### src/rtl/mips32_pkg.sv
// Shared MIPS32 definitions: boot-loader state encoding, frame constants
// and default memory geometry used by the loader and the core memory.
package mips32_pkg;

    localparam int DEPTH_DEF  = 1024;
    localparam int ADDR_W_DEF = 10;
    localparam int HDR_BYTES  = 4;
    localparam int BCNT_W     = $clog2(HDR_BYTES);

    typedef enum logic [2:0] {
        ST_IDLE,
        ST_LEN,
        ST_DATA,
        ST_CSUM,
        ST_DONE,
        ST_ERR
    } ld_state_e;

    function automatic logic is_stream(input ld_state_e s);
        return (s == ST_LEN) || (s == ST_DATA) || (s == ST_CSUM);
    endfunction

endpackage

### src/rtl/mips32_byte_packer.sv
// Big-endian byte-to-word packer: counts accepted bytes and flags the
// 4th byte of each word, presenting the completed word alongside it.
module mips32_byte_packer
    import mips32_pkg::*;
(
    input  logic        clk1,
    input  logic        rst,
    input  logic        clr,
    input  logic        byte_en,
    input  logic [7:0]  byte_in,
    output logic        word_valid,
    output logic [31:0] word
);

    logic [BCNT_W-1:0] cnt_q, cnt_d;
    logic [23:0]       sh_q, sh_d;

    always_comb begin
        cnt_d = cnt_q;
        sh_d  = sh_q;
        if (clr) begin
            cnt_d = '0;
            sh_d  = '0;
        end else if (byte_en) begin
            cnt_d = cnt_q + 1'b1;
            sh_d  = {sh_q[15:0], byte_in};
        end
    end

    // The completed word is visible in the cycle its last byte transfers,
    // so the consumer can register the result on that same edge.
    assign word_valid = byte_en && !clr &&
                        (cnt_q == BCNT_W'(HDR_BYTES - 1));
    assign word       = {sh_q, byte_in};

    always_ff @(posedge clk1) begin
        if (rst) begin
            cnt_q <= '0;
            sh_q  <= '0;
        end else begin
            cnt_q <= cnt_d;
            sh_q  <= sh_d;
        end
    end

endmodule

### src/rtl/mips32_boot_loader.sv
// Program-image loader: parses LEN | payload | CSUM byte frames, writes
// payload words to consecutive addresses and releases the core on success.
module mips32_boot_loader
    import mips32_pkg::*;
#(
    parameter int DEPTH  = DEPTH_DEF,
    parameter int ADDR_W = ADDR_W_DEF
) (
    input  logic              clk1,
    input  logic              rst,
    input  logic              start,
    input  logic              s_valid,
    input  logic [7:0]        s_data,
    output logic              s_ready,
    output logic              mem_we,
    output logic [ADDR_W-1:0] mem_addr,
    output logic [31:0]       mem_wdata,
    output logic              cpu_run,
    output logic              load_err,
    output logic [ADDR_W:0]   words_loaded
);

    ld_state_e         state_q, state_d;
    logic              s_ready_q, s_ready_d;
    logic              mem_we_q, mem_we_d;
    logic [ADDR_W-1:0] mem_addr_q, mem_addr_d;
    logic [31:0]       mem_wdata_q, mem_wdata_d;
    logic              cpu_run_q, cpu_run_d;
    logic              load_err_q, load_err_d;
    logic [ADDR_W:0]   wl_q, wl_d;
    logic [ADDR_W:0]   len_q, len_d;
    logic [31:0]       csum_q, csum_d;

    logic              accept;
    logic              start_ok;
    logic              word_valid;
    logic [31:0]       word;
    logic [ADDR_W:0]   wl_inc;

    assign accept   = s_valid && s_ready_q;
    assign start_ok = start && !is_stream(state_q);
    assign wl_inc   = wl_q + 1'b1;

    mips32_byte_packer u_packer (
        .clk1       (clk1),
        .rst        (rst),
        .clr        (start_ok),
        .byte_en    (accept),
        .byte_in    (s_data),
        .word_valid (word_valid),
        .word       (word)
    );

    always_comb begin
        state_d     = state_q;
        mem_we_d    = 1'b0;
        mem_addr_d  = mem_addr_q;
        mem_wdata_d = mem_wdata_q;
        cpu_run_d   = cpu_run_q;
        load_err_d  = load_err_q;
        wl_d        = wl_q;
        len_d       = len_q;
        csum_d      = csum_q;
        unique case (state_q)
            ST_IDLE, ST_DONE, ST_ERR: begin
                if (start) begin
                    state_d    = ST_LEN;
                    cpu_run_d  = 1'b0;
                    load_err_d = 1'b0;
                    wl_d       = '0;
                    mem_addr_d = '0;
                    csum_d     = '0;
                end
            end
            ST_LEN: begin
                if (word_valid) begin
                    len_d = word[ADDR_W:0];
                    if (word > 32'(DEPTH)) begin
                        state_d    = ST_ERR;
                        load_err_d = 1'b1;
                    end else if (word == '0) begin
                        state_d = ST_CSUM;
                    end else begin
                        state_d = ST_DATA;
                    end
                end
            end
            ST_DATA: begin
                if (word_valid) begin
                    mem_we_d    = 1'b1;
                    mem_addr_d  = wl_q[ADDR_W-1:0];
                    mem_wdata_d = word;
                    csum_d      = csum_q + word;
                    wl_d        = wl_inc;
                    if (wl_inc == len_q) begin
                        state_d = ST_CSUM;
                    end
                end
            end
            ST_CSUM: begin
                if (word_valid) begin
                    if (word == csum_q) begin
                        state_d   = ST_DONE;
                        cpu_run_d = 1'b1;
                    end else begin
                        state_d    = ST_ERR;
                        load_err_d = 1'b1;
                    end
                end
            end
            default: state_d = ST_IDLE;
        endcase
        // Ready is registered alongside the state it belongs to.
        s_ready_d = is_stream(state_d);
    end

    always_ff @(posedge clk1) begin
        if (rst) begin
            state_q     <= ST_IDLE;
            s_ready_q   <= 1'b0;
            mem_we_q    <= 1'b0;
            mem_addr_q  <= '0;
            mem_wdata_q <= '0;
            cpu_run_q   <= 1'b0;
            load_err_q  <= 1'b0;
            wl_q        <= '0;
            len_q       <= '0;
            csum_q      <= '0;
        end else begin
            state_q     <= state_d;
            s_ready_q   <= s_ready_d;
            mem_we_q    <= mem_we_d;
            mem_addr_q  <= mem_addr_d;
            mem_wdata_q <= mem_wdata_d;
            cpu_run_q   <= cpu_run_d;
            load_err_q  <= load_err_d;
            wl_q        <= wl_d;
            len_q       <= len_d;
            csum_q      <= csum_d;
        end
    end

    assign s_ready      = s_ready_q;
    assign mem_we       = mem_we_q;
    assign mem_addr     = mem_addr_q;
    assign mem_wdata    = mem_wdata_q;
    assign cpu_run      = cpu_run_q;
    assign load_err     = load_err_q;
    assign words_loaded = wl_q;

endmodule

### config.mk
export PLATFORM = asap7
export DESIGN_NAME = mips32_boot_loader
export DESIGN_NICKNAME = d
export VERILOG_FILES = /design/src/rtl/mips32_pkg.sv /design/src/rtl/mips32_byte_packer.sv /design/src/rtl/mips32_boot_loader.sv
export SDC_FILE = /design/constraint.sdc
export NUM_CORES = 1
export LEC_CHECK = 0
export ABC_AREA = 1
export ABC_CLOCK_PERIOD_IN_PS = 639
export CORE_MARGIN = 0.5
export CORE_UTILIZATION = 55
export CORNER = WC
export CTS_CLUSTER_DIAMETER = 20
export DETAILED_ROUTE_END_ITERATION = 8
export DONT_BUFFER_PORTS = 1
export GPL_ROUTABILITY_DRIVEN = 1
export PLACE_DENSITY = 0.81
export REMOVE_ABC_BUFFERS = 1
export SYNTH_ARGS = -nofsm -noshare
export SYNTH_HDL_FRONTEND = slang
export SYNTH_SLANG_ARGS = --single-unit
### constraint.sdc
# times in ps, capacitances in fF
create_clock -name clk1 -period 639 [get_ports clk1]
set_clock_uncertainty 15 [all_clocks]
set_input_delay 95.85 -clock clk1 [delete_from_list [all_inputs] [get_ports clk1]]
set_output_delay 95.85 -clock clk1 [all_outputs]
set_load 0.5 [all_outputs]
==> qor.yml, run 1 <==
fillers: 1237
status: "finished, final reports clean"
power_leakage_nw: 1990
drv_cap: 0
final_area_um2: 145
fin_ws_ps: 74.7
max_slew_margin: 0.187
insertion_delay_ps: 127
start_util: 0.556
drc: 0
drive_gt1_frac: 0.269
hold_class: "primary input to register"
place_ws_ps: 95.0
synth-async-reset-ratio: 0
cp-start-kind: "register"
htree_num_levels: 4
dpl-instance-area_um2: 136
grt_first_pass_wirelength_um: 4230
numCtsBuffers: 17
synth_top_area_frac: 0.275
cp.required_ps: 729
diodes: 0
fin_nets: 1208
cts_tree: "done"
detail_route.wl_per_cell_um: 2.04
root_buffer: "BUFx4"
post-cts-setup-buffer-count: 0
coreArea_um2: 246
die_area_um2: 281
viasPerCell: 7.15
place_congestion: 0.568
hpwl_um: 1970
p_total_mw: 0.467
hold_viol: 0
powerDensity_nw_per_um2: 3220
synthXorXnorAreaFrac: 0.0588
rsz0062_at_grt: "no"
synth_compound_area_frac: 0.263
synthAdderAreaFrac: 0.0149
portBuffers: 0
ys_top_cells_by_count: "INVx1, NOR2x1, DFFHQNx1"
syn_inst: 1206
worst_slew_pin_slew_ps: 260
synth.avg_cell_area_um2: 0.113
post_synth_instance_area_um2: 137
grt_max_degree: 65
setup_tns_ps: 0
cts_sinks: 129
worstPathArrival_ps: 655
critical_path_class: "register to register"
drtIter0Drc: 158
ys_types: 37
ys_warn_count: 1
synth-main-ff-cell: "DFFHQNx1"
rows: 58
drtAntennaViolNets: 0
yosys.area_share.simple: 0.280
pin_count: 69
slew_viol_final: 0
yosysMostFrequentCell: "INVx1"
fin_crit_sh: 0.883
cts-hold-fix-buffers: 16
hold_path_depth: 4
finalSetupViolCount: 0
ys_top_cells_by_area: "DFFHQNx1, AOI21x1, NOR2x1"
routed-via-count: 9461
maxClockFrequency_ghz: 1.77
reg2regPathDepth: 9
die_h_um: 16.8
setup.worst_path.end_class: "register"
grt_pass1_vias: 8533
clk_pin_slew_ps: 24
seq_area_frac_synth: 0.275
synth_seq_cells: 129
clk_path_buf_depth: 2
area_growth_pct: 6.03
grt-ovfl-total: 0
path_max_fanout: 20
synth_comb_area_leader: "simple AND/OR/NAND/NOR gates"
vdd_drop_max_uv: 2560
yosysTopAreaCell: "DFFHQNx1"
whs_ps: 4.60
first_pass_iters: 4
die_w_um: 16.8
grt_util_all_layers: 0.117
fin_crit_ps: 564
wirelength_um: 2700
flip-flops by register name, indices dropped and copies added (netlist names):
| register | count |
|---|---|
| cpu_run | 1 |
| u_packer.sh_q | 24 |
| state_q | 3 |
| mem_we | 1 |
| words_loaded | 11 |
| mem_addr | 10 |
| len_q | 11 |
| load_err | 1 |
| mem_wdata | 32 |
| s_ready | 1 |
| u_packer.cnt_q | 2 |
| csum_q | 32 |
final timing paths:
check / end / slack [ps] / startpoint
max: csum_q[28] / 75 / state_q[1]
min: state_q[2] / 5 / start
max reg2reg: csum_q[28] / 75 / state_q[1]
min reg2reg: load_err / 64 / load_err
worst max-delay path, cell delays in order, from the launching register on:
cell and delay [ps]:
DFFHQNx1 118, INVx3 40, AND3x1 52, AND3x1 57
INVx3 49, BUFx2 93, AOI21x1 37, NAND2x1 20
AOI21x1 18, BUFx2 32
layer usage:
layer / GRT usage / routed length (um) / share of wire / vias up
M7: 0 / 0 / 0 / -
M6: 0 / 4 / 0.0015 / 0
M5: 0.0222 / 56 / 0.021 / 2
M4: 0.0301 / 304 / 0.11 / 69
M3: 0.234 / 1310 / 0.49 / 548
M2: 0.284 / 1020 / 0.38 / 5081
M1: - / - / - / 3761
cell usage in the layout, fill, tap and decap left out, types with 11 or more instances in the layout:
cell type	netlist	layout
XOR2x2	34	34
BUFx10	0	16
DFFHQNx1	129	129
AOI21x1	105	105
AO21x1	62	62
NOR2x1	138	138
NAND2x1	117	117
BUFx2	40	26
XNOR2x2	14	14
OA21x2	75	75
INVx1	203	202
OAI21x1	63	63
NAND2x2	12	12
NAND3x1	17	17
AND3x1	16	16
AND2x2	78	78
OA211x2	11	11
MAJx2	14	14
power breakdown:
part | total (mW) | internal [mW] | switching (mW)
Clock | 0.250 | 0.158 | 0.0918
Combinational | 0.0261 | 0.00802 | 0.0166
Sequential | 0.191 | 0.189 | 0.00112
layout make-up:
cell class                      instances  area, um2  share of cell area
Clock inverter                          9       1.85              0.0128
Clock buffer                           23       5.67              0.0391
Inverter                              215       9.65              0.0666
Multi-Input combinational cell        801       84.3               0.581
Sequential cell                       129       37.6               0.259
Timing Repair Buffer                   31       2.54              0.0175
Tap cell                              116       3.38              0.0233
cells by family (layout without fill, tap and decap cells):
logic type                 count (synthesis)  count (layout)
and+or+nand+nor                          405             405
AOI/OAI and AO/OA                        331             331
buffers and inverters                    276             278
DFF                                      129             129
xor gates and xnor gates                  50              50
adders and majority gates                 15              15
per-stage QoR:
stage,utilization,std cells
after global placement,0.553,1273
after detailed placement,0.553,1273
after floorplan,-,1145
after CTS,0.588,1321
final,0.589,1324
after global routing,0.589,1324
No activity file was read; power rests on OpenSTA's default activity.
==> run 2, diff against run 1 <==
- CORE_UTILIZATION: 55 -> 52
- PLACE_DENSITY: 0.81 -> 0.78
==> run 2 against run 1 <==
Compared with the run above: highest routed layer is now M5; critical path type unchanged; die area is 5.4% higher; power is 9.3% lower; non-clock buffer count is 3 lower; sequential share of layout area is 0.39 points higher; utilization is 3.4 points lower; combinational power hardly changed; count of clock-buffer cells in the layout is 3 higher; sequential power hardly changed; critical path depth is 1 higher; global-route usage is 0.64 points lower; worst hold slack better by 3.6 ps; setup slack worse by 4.1 ps.
==> qor.yml, run 2 (synthesis gave the netlist of run 1 again) <==
rows: 59  # +1.7%
worst_slew_pin_slew_ps: 268  # +7.42 ps
slew_viol_final: 0  # unchanged
root_buffer: "BUFx4"
die_w_um: 17.2  # +2.7%
cp.required_ps: 723  # -7 ps
cts_sinks: 129  # unchanged
fin_crit_sh: 0.890  # +0.00646
cts_tree: "done"
portBuffers: 0  # unchanged
routed-via-count: 9387  # -0.78%
grt_util_all_layers: 0.111  # -0.00637
cp-start-kind: "register"
drtIter0Drc: 120  # -24%
coreArea_um2: 257  # +4.5%
drc: 0  # unchanged
rsz0062_at_grt: "no"
vdd_drop_max_uv: 2400  # -6.2%
r2r-end: "s_ready"
grt_first_pass_wirelength_um: 4240  # +0.12%
worstPathArrival_ps: 652  # -3 ps
min_from: "start"
maxClockFrequency_ghz: 1.76  # -0.73%
place_congestion: 0.580  # +2.0%
numCtsBuffers: 17  # unchanged
start_util: 0.532  # -0.0240
hold_path_depth: 4  # unchanged
detail_route.wl_per_cell_um: 2.04  # +0.11%
diodes: 0  # unchanged
grt-ovfl-total: 0  # unchanged
grt_pass1_vias: 8500  # -0.39%
p_total_mw: 0.424  # -9.3%
place_ws_ps: 84.9  # -10.2 ps
clk_path_buf_depth: 2  # unchanged
fin_ws_ps: 70.5  # -4.13 ps
finalSetupViolCount: 0  # unchanged
hold_class: "primary input to register"
die_area_um2: 296  # +5.4%
hpwl_um: 2030  # +3.1%
critical_path_class: "register to register"
setup.worst_path.end_class: "register"
die_h_um: 17.2  # +2.7%
drive_gt1_frac: 0.267  # -0.00243
area_growth_pct: 4.46
grt_max_degree: 65  # unchanged
viasPerCell: 7.10  # -0.63%
post-cts-setup-buffer-count: 0  # unchanged
r2r_start: "state_q[1]"
powerDensity_nw_per_um2: 2970  # -8.0%
mostFrequentLayoutCells: "INVx1, NOR2x1, DFFHQNx1"
wirelength_um: 2700  # about the same
status: "finished, final reports clean"
power_leakage_nw: 1960  # -1.7%
hold_end: "state_q[2]"
htree_num_levels: 4  # unchanged
drv_cap: 0  # unchanged
r2r_slack_ps: 71  # -4 ps
pin_count: 69  # unchanged
max_slew_margin: 0.163  # -0.0232
cts-hold-fix-buffers: 14  # -2
fin_crit_ps: 568  # +4.13 ps
clk_pin_slew_ps: 23  # about the same
insertion_delay_ps: 130  # +4 ps
final_common_cell: "INVx1"
drtAntennaViolNets: 0  # unchanged
path_max_fanout: 64  # +220%
first_pass_iters: 4  # unchanged
fin_nets: 1205  # -0.25%
hold_viol: 0  # unchanged
reg2regPathDepth: 10  # +1
==> run 2: layer usage <==
metal / wire length [um] / global-route usage / up-vias / share of wire
M7: 0 / 0 / - / 0
M6: 0 / 0 / 0 / 0
M5: 53 / 0.0218 / 0 / 0.020
M4: 264 / 0.0238 / 60 / 0.098
M3: 1300 / 0.221 / 474 / 0.48
M2: 1080 / 0.272 / 5101 / 0.40
M1: - / - / 3752 / -
==> run 2: worst max-delay path by stage <==
stage	endpoint	cells past startpoint	startpoint
after floorplan	words_loaded[2]	7	state_q[1]
final	s_ready	10	state_q[1]
after global routing	state_q[0]	10	state_q[1]
after CTS	s_ready	10	state_q[1]
after global placement	s_ready	10	state_q[1]
after detailed placement	s_ready	10	state_q[1]
==> run 2: stage by stage <==
step | cell area (um2) | hold slack [ps] | util | setup TNS [ps] | std cells
floorplan | 132 | 60.5 | - | -30819 | 1145
global placement | 136 | 63.2 | 0.529 | 0 | 1273
detailed placement | 136 | 64.4 | 0.529 | 0 | 1273
CTS | 143 | 0.412 | 0.554 | 0 | 1318
global route | 143 | 6.44 | 0.555 | 0 | 1322
finish | 143 | 8.16 | 0.555 | 0 | 1322
==> run 2: layout make-up <==
class,instances,area [um2]
repair buffers,28,2.39
well taps,118,3.44
fillers,1339,114
flip-flops and latches,129,37.6
multi-input cells,801,84.3
clock inverters,5,0.437
inverters,215,9.65
clock buffers,26,5.02
==> run 2: where the power goes <==
group / switching, mW / leakage, nW / internal (mW) / total (mW)
Clock: 0.0767 / 109 / 0.129 / 0.206
Sequential: 0.00114 / 324 / 0.190 / 0.191
Combinational: 0.0166 / 1530 / 0.00818 / 0.0263
==> run 2: worst max-delay path, stage by stage (launching register included) <==
cell	delay, ps
DFFHQNx1	118
INVx3	39
AND3x1	53
AND3x1	54
BUFx5	98
OAI21x1	44
NOR3x1	28
NAND2x1	18
NOR2x1	19
AOI21x1	22
AOI21x1	20
==> run 3, diff against run 2 <==
- CORE_UTILIZATION: 52 -> 61
- PLACE_DENSITY: 0.78 -> 0.87
- REMOVE_ABC_BUFFERS: 1 -> unset
- SLEW_MARGIN: unset -> 20
==> run 3 against run 2 <==
Compared with the run above: final cell count fell by 0.61%; utilization rose by 9.1 points; count of clock-buffer cells in the layout did not move; non-clock buffer count rose by 1; sequential share of layout area fell by 0.056 points; fmax rose by 5.1%; first-iteration DRC count rose by 35%; via count rose by 1.6%; wire length rose by 2.0%; critical endpoint is now csum_q[21]; die area fell by 14%.
==> qor.yml, run 3 (synthesis gave the netlist of run 1 again) <==
area_growth_pct: 4.68
root_buffer: "BUFx4"
register_area_um2: 37.6  # unchanged
first_pass_iters: 4  # unchanged
place_congestion: 0.611  # +5.4%
cts-hold-fix-buffers: 15  # +1
fin_nets: 1206  # +0.083%
drv_cap: 0  # unchanged
die_area_um2: 255  # -14%
r2r_slack_ps: 98  # +28 ps
fin_crit_sh: 0.847  # -0.0431
start_util: 0.618  # +0.0862
grt-ovfl-total: 0  # unchanged
viasPerCell: 7.26  # +2.2%
final_core_util: 0.647  # +0.0914
post-cts-setup-buffer-count: 0  # unchanged
drtAntennaViolNets: 0  # unchanged
setup.worst_path.end_class: "register"
routed-via-count: 9535  # +1.6%
status: "finished, final reports clean"
max_stage_delay_ps: 119  # about the same
hold_path_depth: 2  # -2
syn-num-nets: 1219
seqPwrFrac: 0.437  # -0.014
worstPathArrival_ps: 637  # -15 ps
critical_path_class: "register to register"
comb_power_share: 0.061  # about the same
cp.required_ps: 735  # +13 ps
vdd_drop_max_uv: 1560  # -35%
cpMaxStageDelayCell: "DFFHQNx1"
clk_path_buf_depth: 2  # unchanged
path_max_fanout: 16  # -75%
max_slew_margin: 0.311  # +0.147
grt_max_degree: 65  # unchanged
die_h_um: 16.0  # -7.2%
hold_end: "csum_q[15]"
cts_sinks: 129  # unchanged
die_w_um: 16.0  # -7.2%
setup_tns_ps: 0  # unchanged
portBuffers: 0  # unchanged
detail_route.wl_per_cell_um: 2.09  # +2.6%
sw_frac_of_total: 0.220  # -0.00291
multi_input_area_um2: 84.3  # unchanged
rows: 55  # -6.8%
diodes: 0  # unchanged
slew_viol_final: 0  # unchanged
reg2regPathDepth: 9  # -1
power_leakage_nw: 1980  # +0.87%
finalSetupViolCount: 0  # unchanged
mostFrequentLayoutCells: "INVx1, NOR2x1, DFFHQNx1"
grt_util_all_layers: 0.132  # +0.0209
insertion_delay_ps: 125  # -5 ps
crit_path_cell_trace: "INVx3, AND3x1, AND3x1, INVx3, AND2x2, BUFx6f, BUFx6f, NAND2x1, AOI21x1"
maxClockFrequency_ghz: 1.85  # +5.1%
fin_crit_ps: 541  # -27.5 ps
min_from: "rst"
r2r-end: "csum_q[21]"
startpoint: "state_q[1]"
grt_first_pass_wirelength_um: 4310  # +1.6%
path_delay_family: "simple AND/OR/NAND/NOR gates"
wirelength_um: 2750  # +2.0%
hpwl_um: 2070  # +2.0%
intPower_mw: 0.339  # +3.7%
numCtsBuffers: 17  # unchanged
worst_slew_pin_slew_ps: 220  # -47.2 ps
path_buf_inv: 4  # +2
drtIter0Drc: 162  # +35%
p_sw_mw: 0.0963  # +2.0%
cts_tree: "done"
hold_class: "primary input to register"
hold_viol: 0  # unchanged
drive_gt1_frac: 0.267  # unchanged
fillers: 1069  # -20%
clk_pin_slew_ps: 22  # about the same
grt_pass1_vias: 8446  # -0.64%
coreArea_um2: 221  # -14%
pin_count: 69  # unchanged
r2r_start: "state_q[1]"
cp-start-kind: "register"
p_clk_frac: 0.501  # +0.014
powerDensity_nw_per_um2: 3060  # +3.1%
drc: 0  # unchanged
htree_num_levels: 4  # unchanged
final_common_cell: "INVx1"
rsz0062_at_grt: "no"
==> run 3: layout make-up <==
cell class	instances	area share
Multi-Input combinational cell	801	0.589
Sequential cell	129	0.263
Inverter	215	0.0674
Clock buffer	26	0.0378
Tap cell	110	0.0224
Timing Repair Buffer	29	0.0183
Clock inverter	4	0.00244
==> run 3: per-stage QoR <==
stage               hold slack [ps]  std cells  worst slack [ps]  instance area [um2]  power (mW)
floorplan                      60.6       1206               136                  137       0.221
global placement               64.4       1267               116                  136       0.222
detailed placement             65.0       1267               107                  136       0.222
CTS                           0.409       1312               103                  143       0.438
global route                   2.18       1314              84.3                  143       0.446
finish                         6.52       1314              98.0                  143       0.438
==> run 3: worst max path at each step <==
| stage | cells after the start | end | slack, ps |
|---|---|---|---|
| final | 9 | csum_q[21] | 98 |
| after global routing | 9 | csum_q[21] | 84 |
| after CTS | 8 | mem_addr[7] | 103 |
| after detailed placement | 10 | s_ready | 107 |
| after global placement | 10 | s_ready | 116 |
| after floorplan | 15 | csum_q[24] | 136 |
==> run 3: metal layers <==
layer | track usage | vias up | wire [um]
M1 | - | 3756 | -
M6 | 0 | 0 | 0
M5 | 0.0292 | 2 | 59
M3 | 0.261 | 615 | 1340
M7 | 0 | - | 0
M2 | 0.305 | 5095 | 994
M4 | 0.0471 | 67 | 354
==> run 3: power groups by stage <==
stage / logic (mW) / clock network (mW) / registers [mW]
floorplan: 0.0236 / 0 / 0.197
global placement: 0.0239 / 0 / 0.198
detailed placement: 0.0242 / 0 / 0.198
CTS: 0.0267 / 0.220 / 0.191
global route: 0.0280 / 0.227 / 0.191
finish: 0.0269 / 0.219 / 0.191
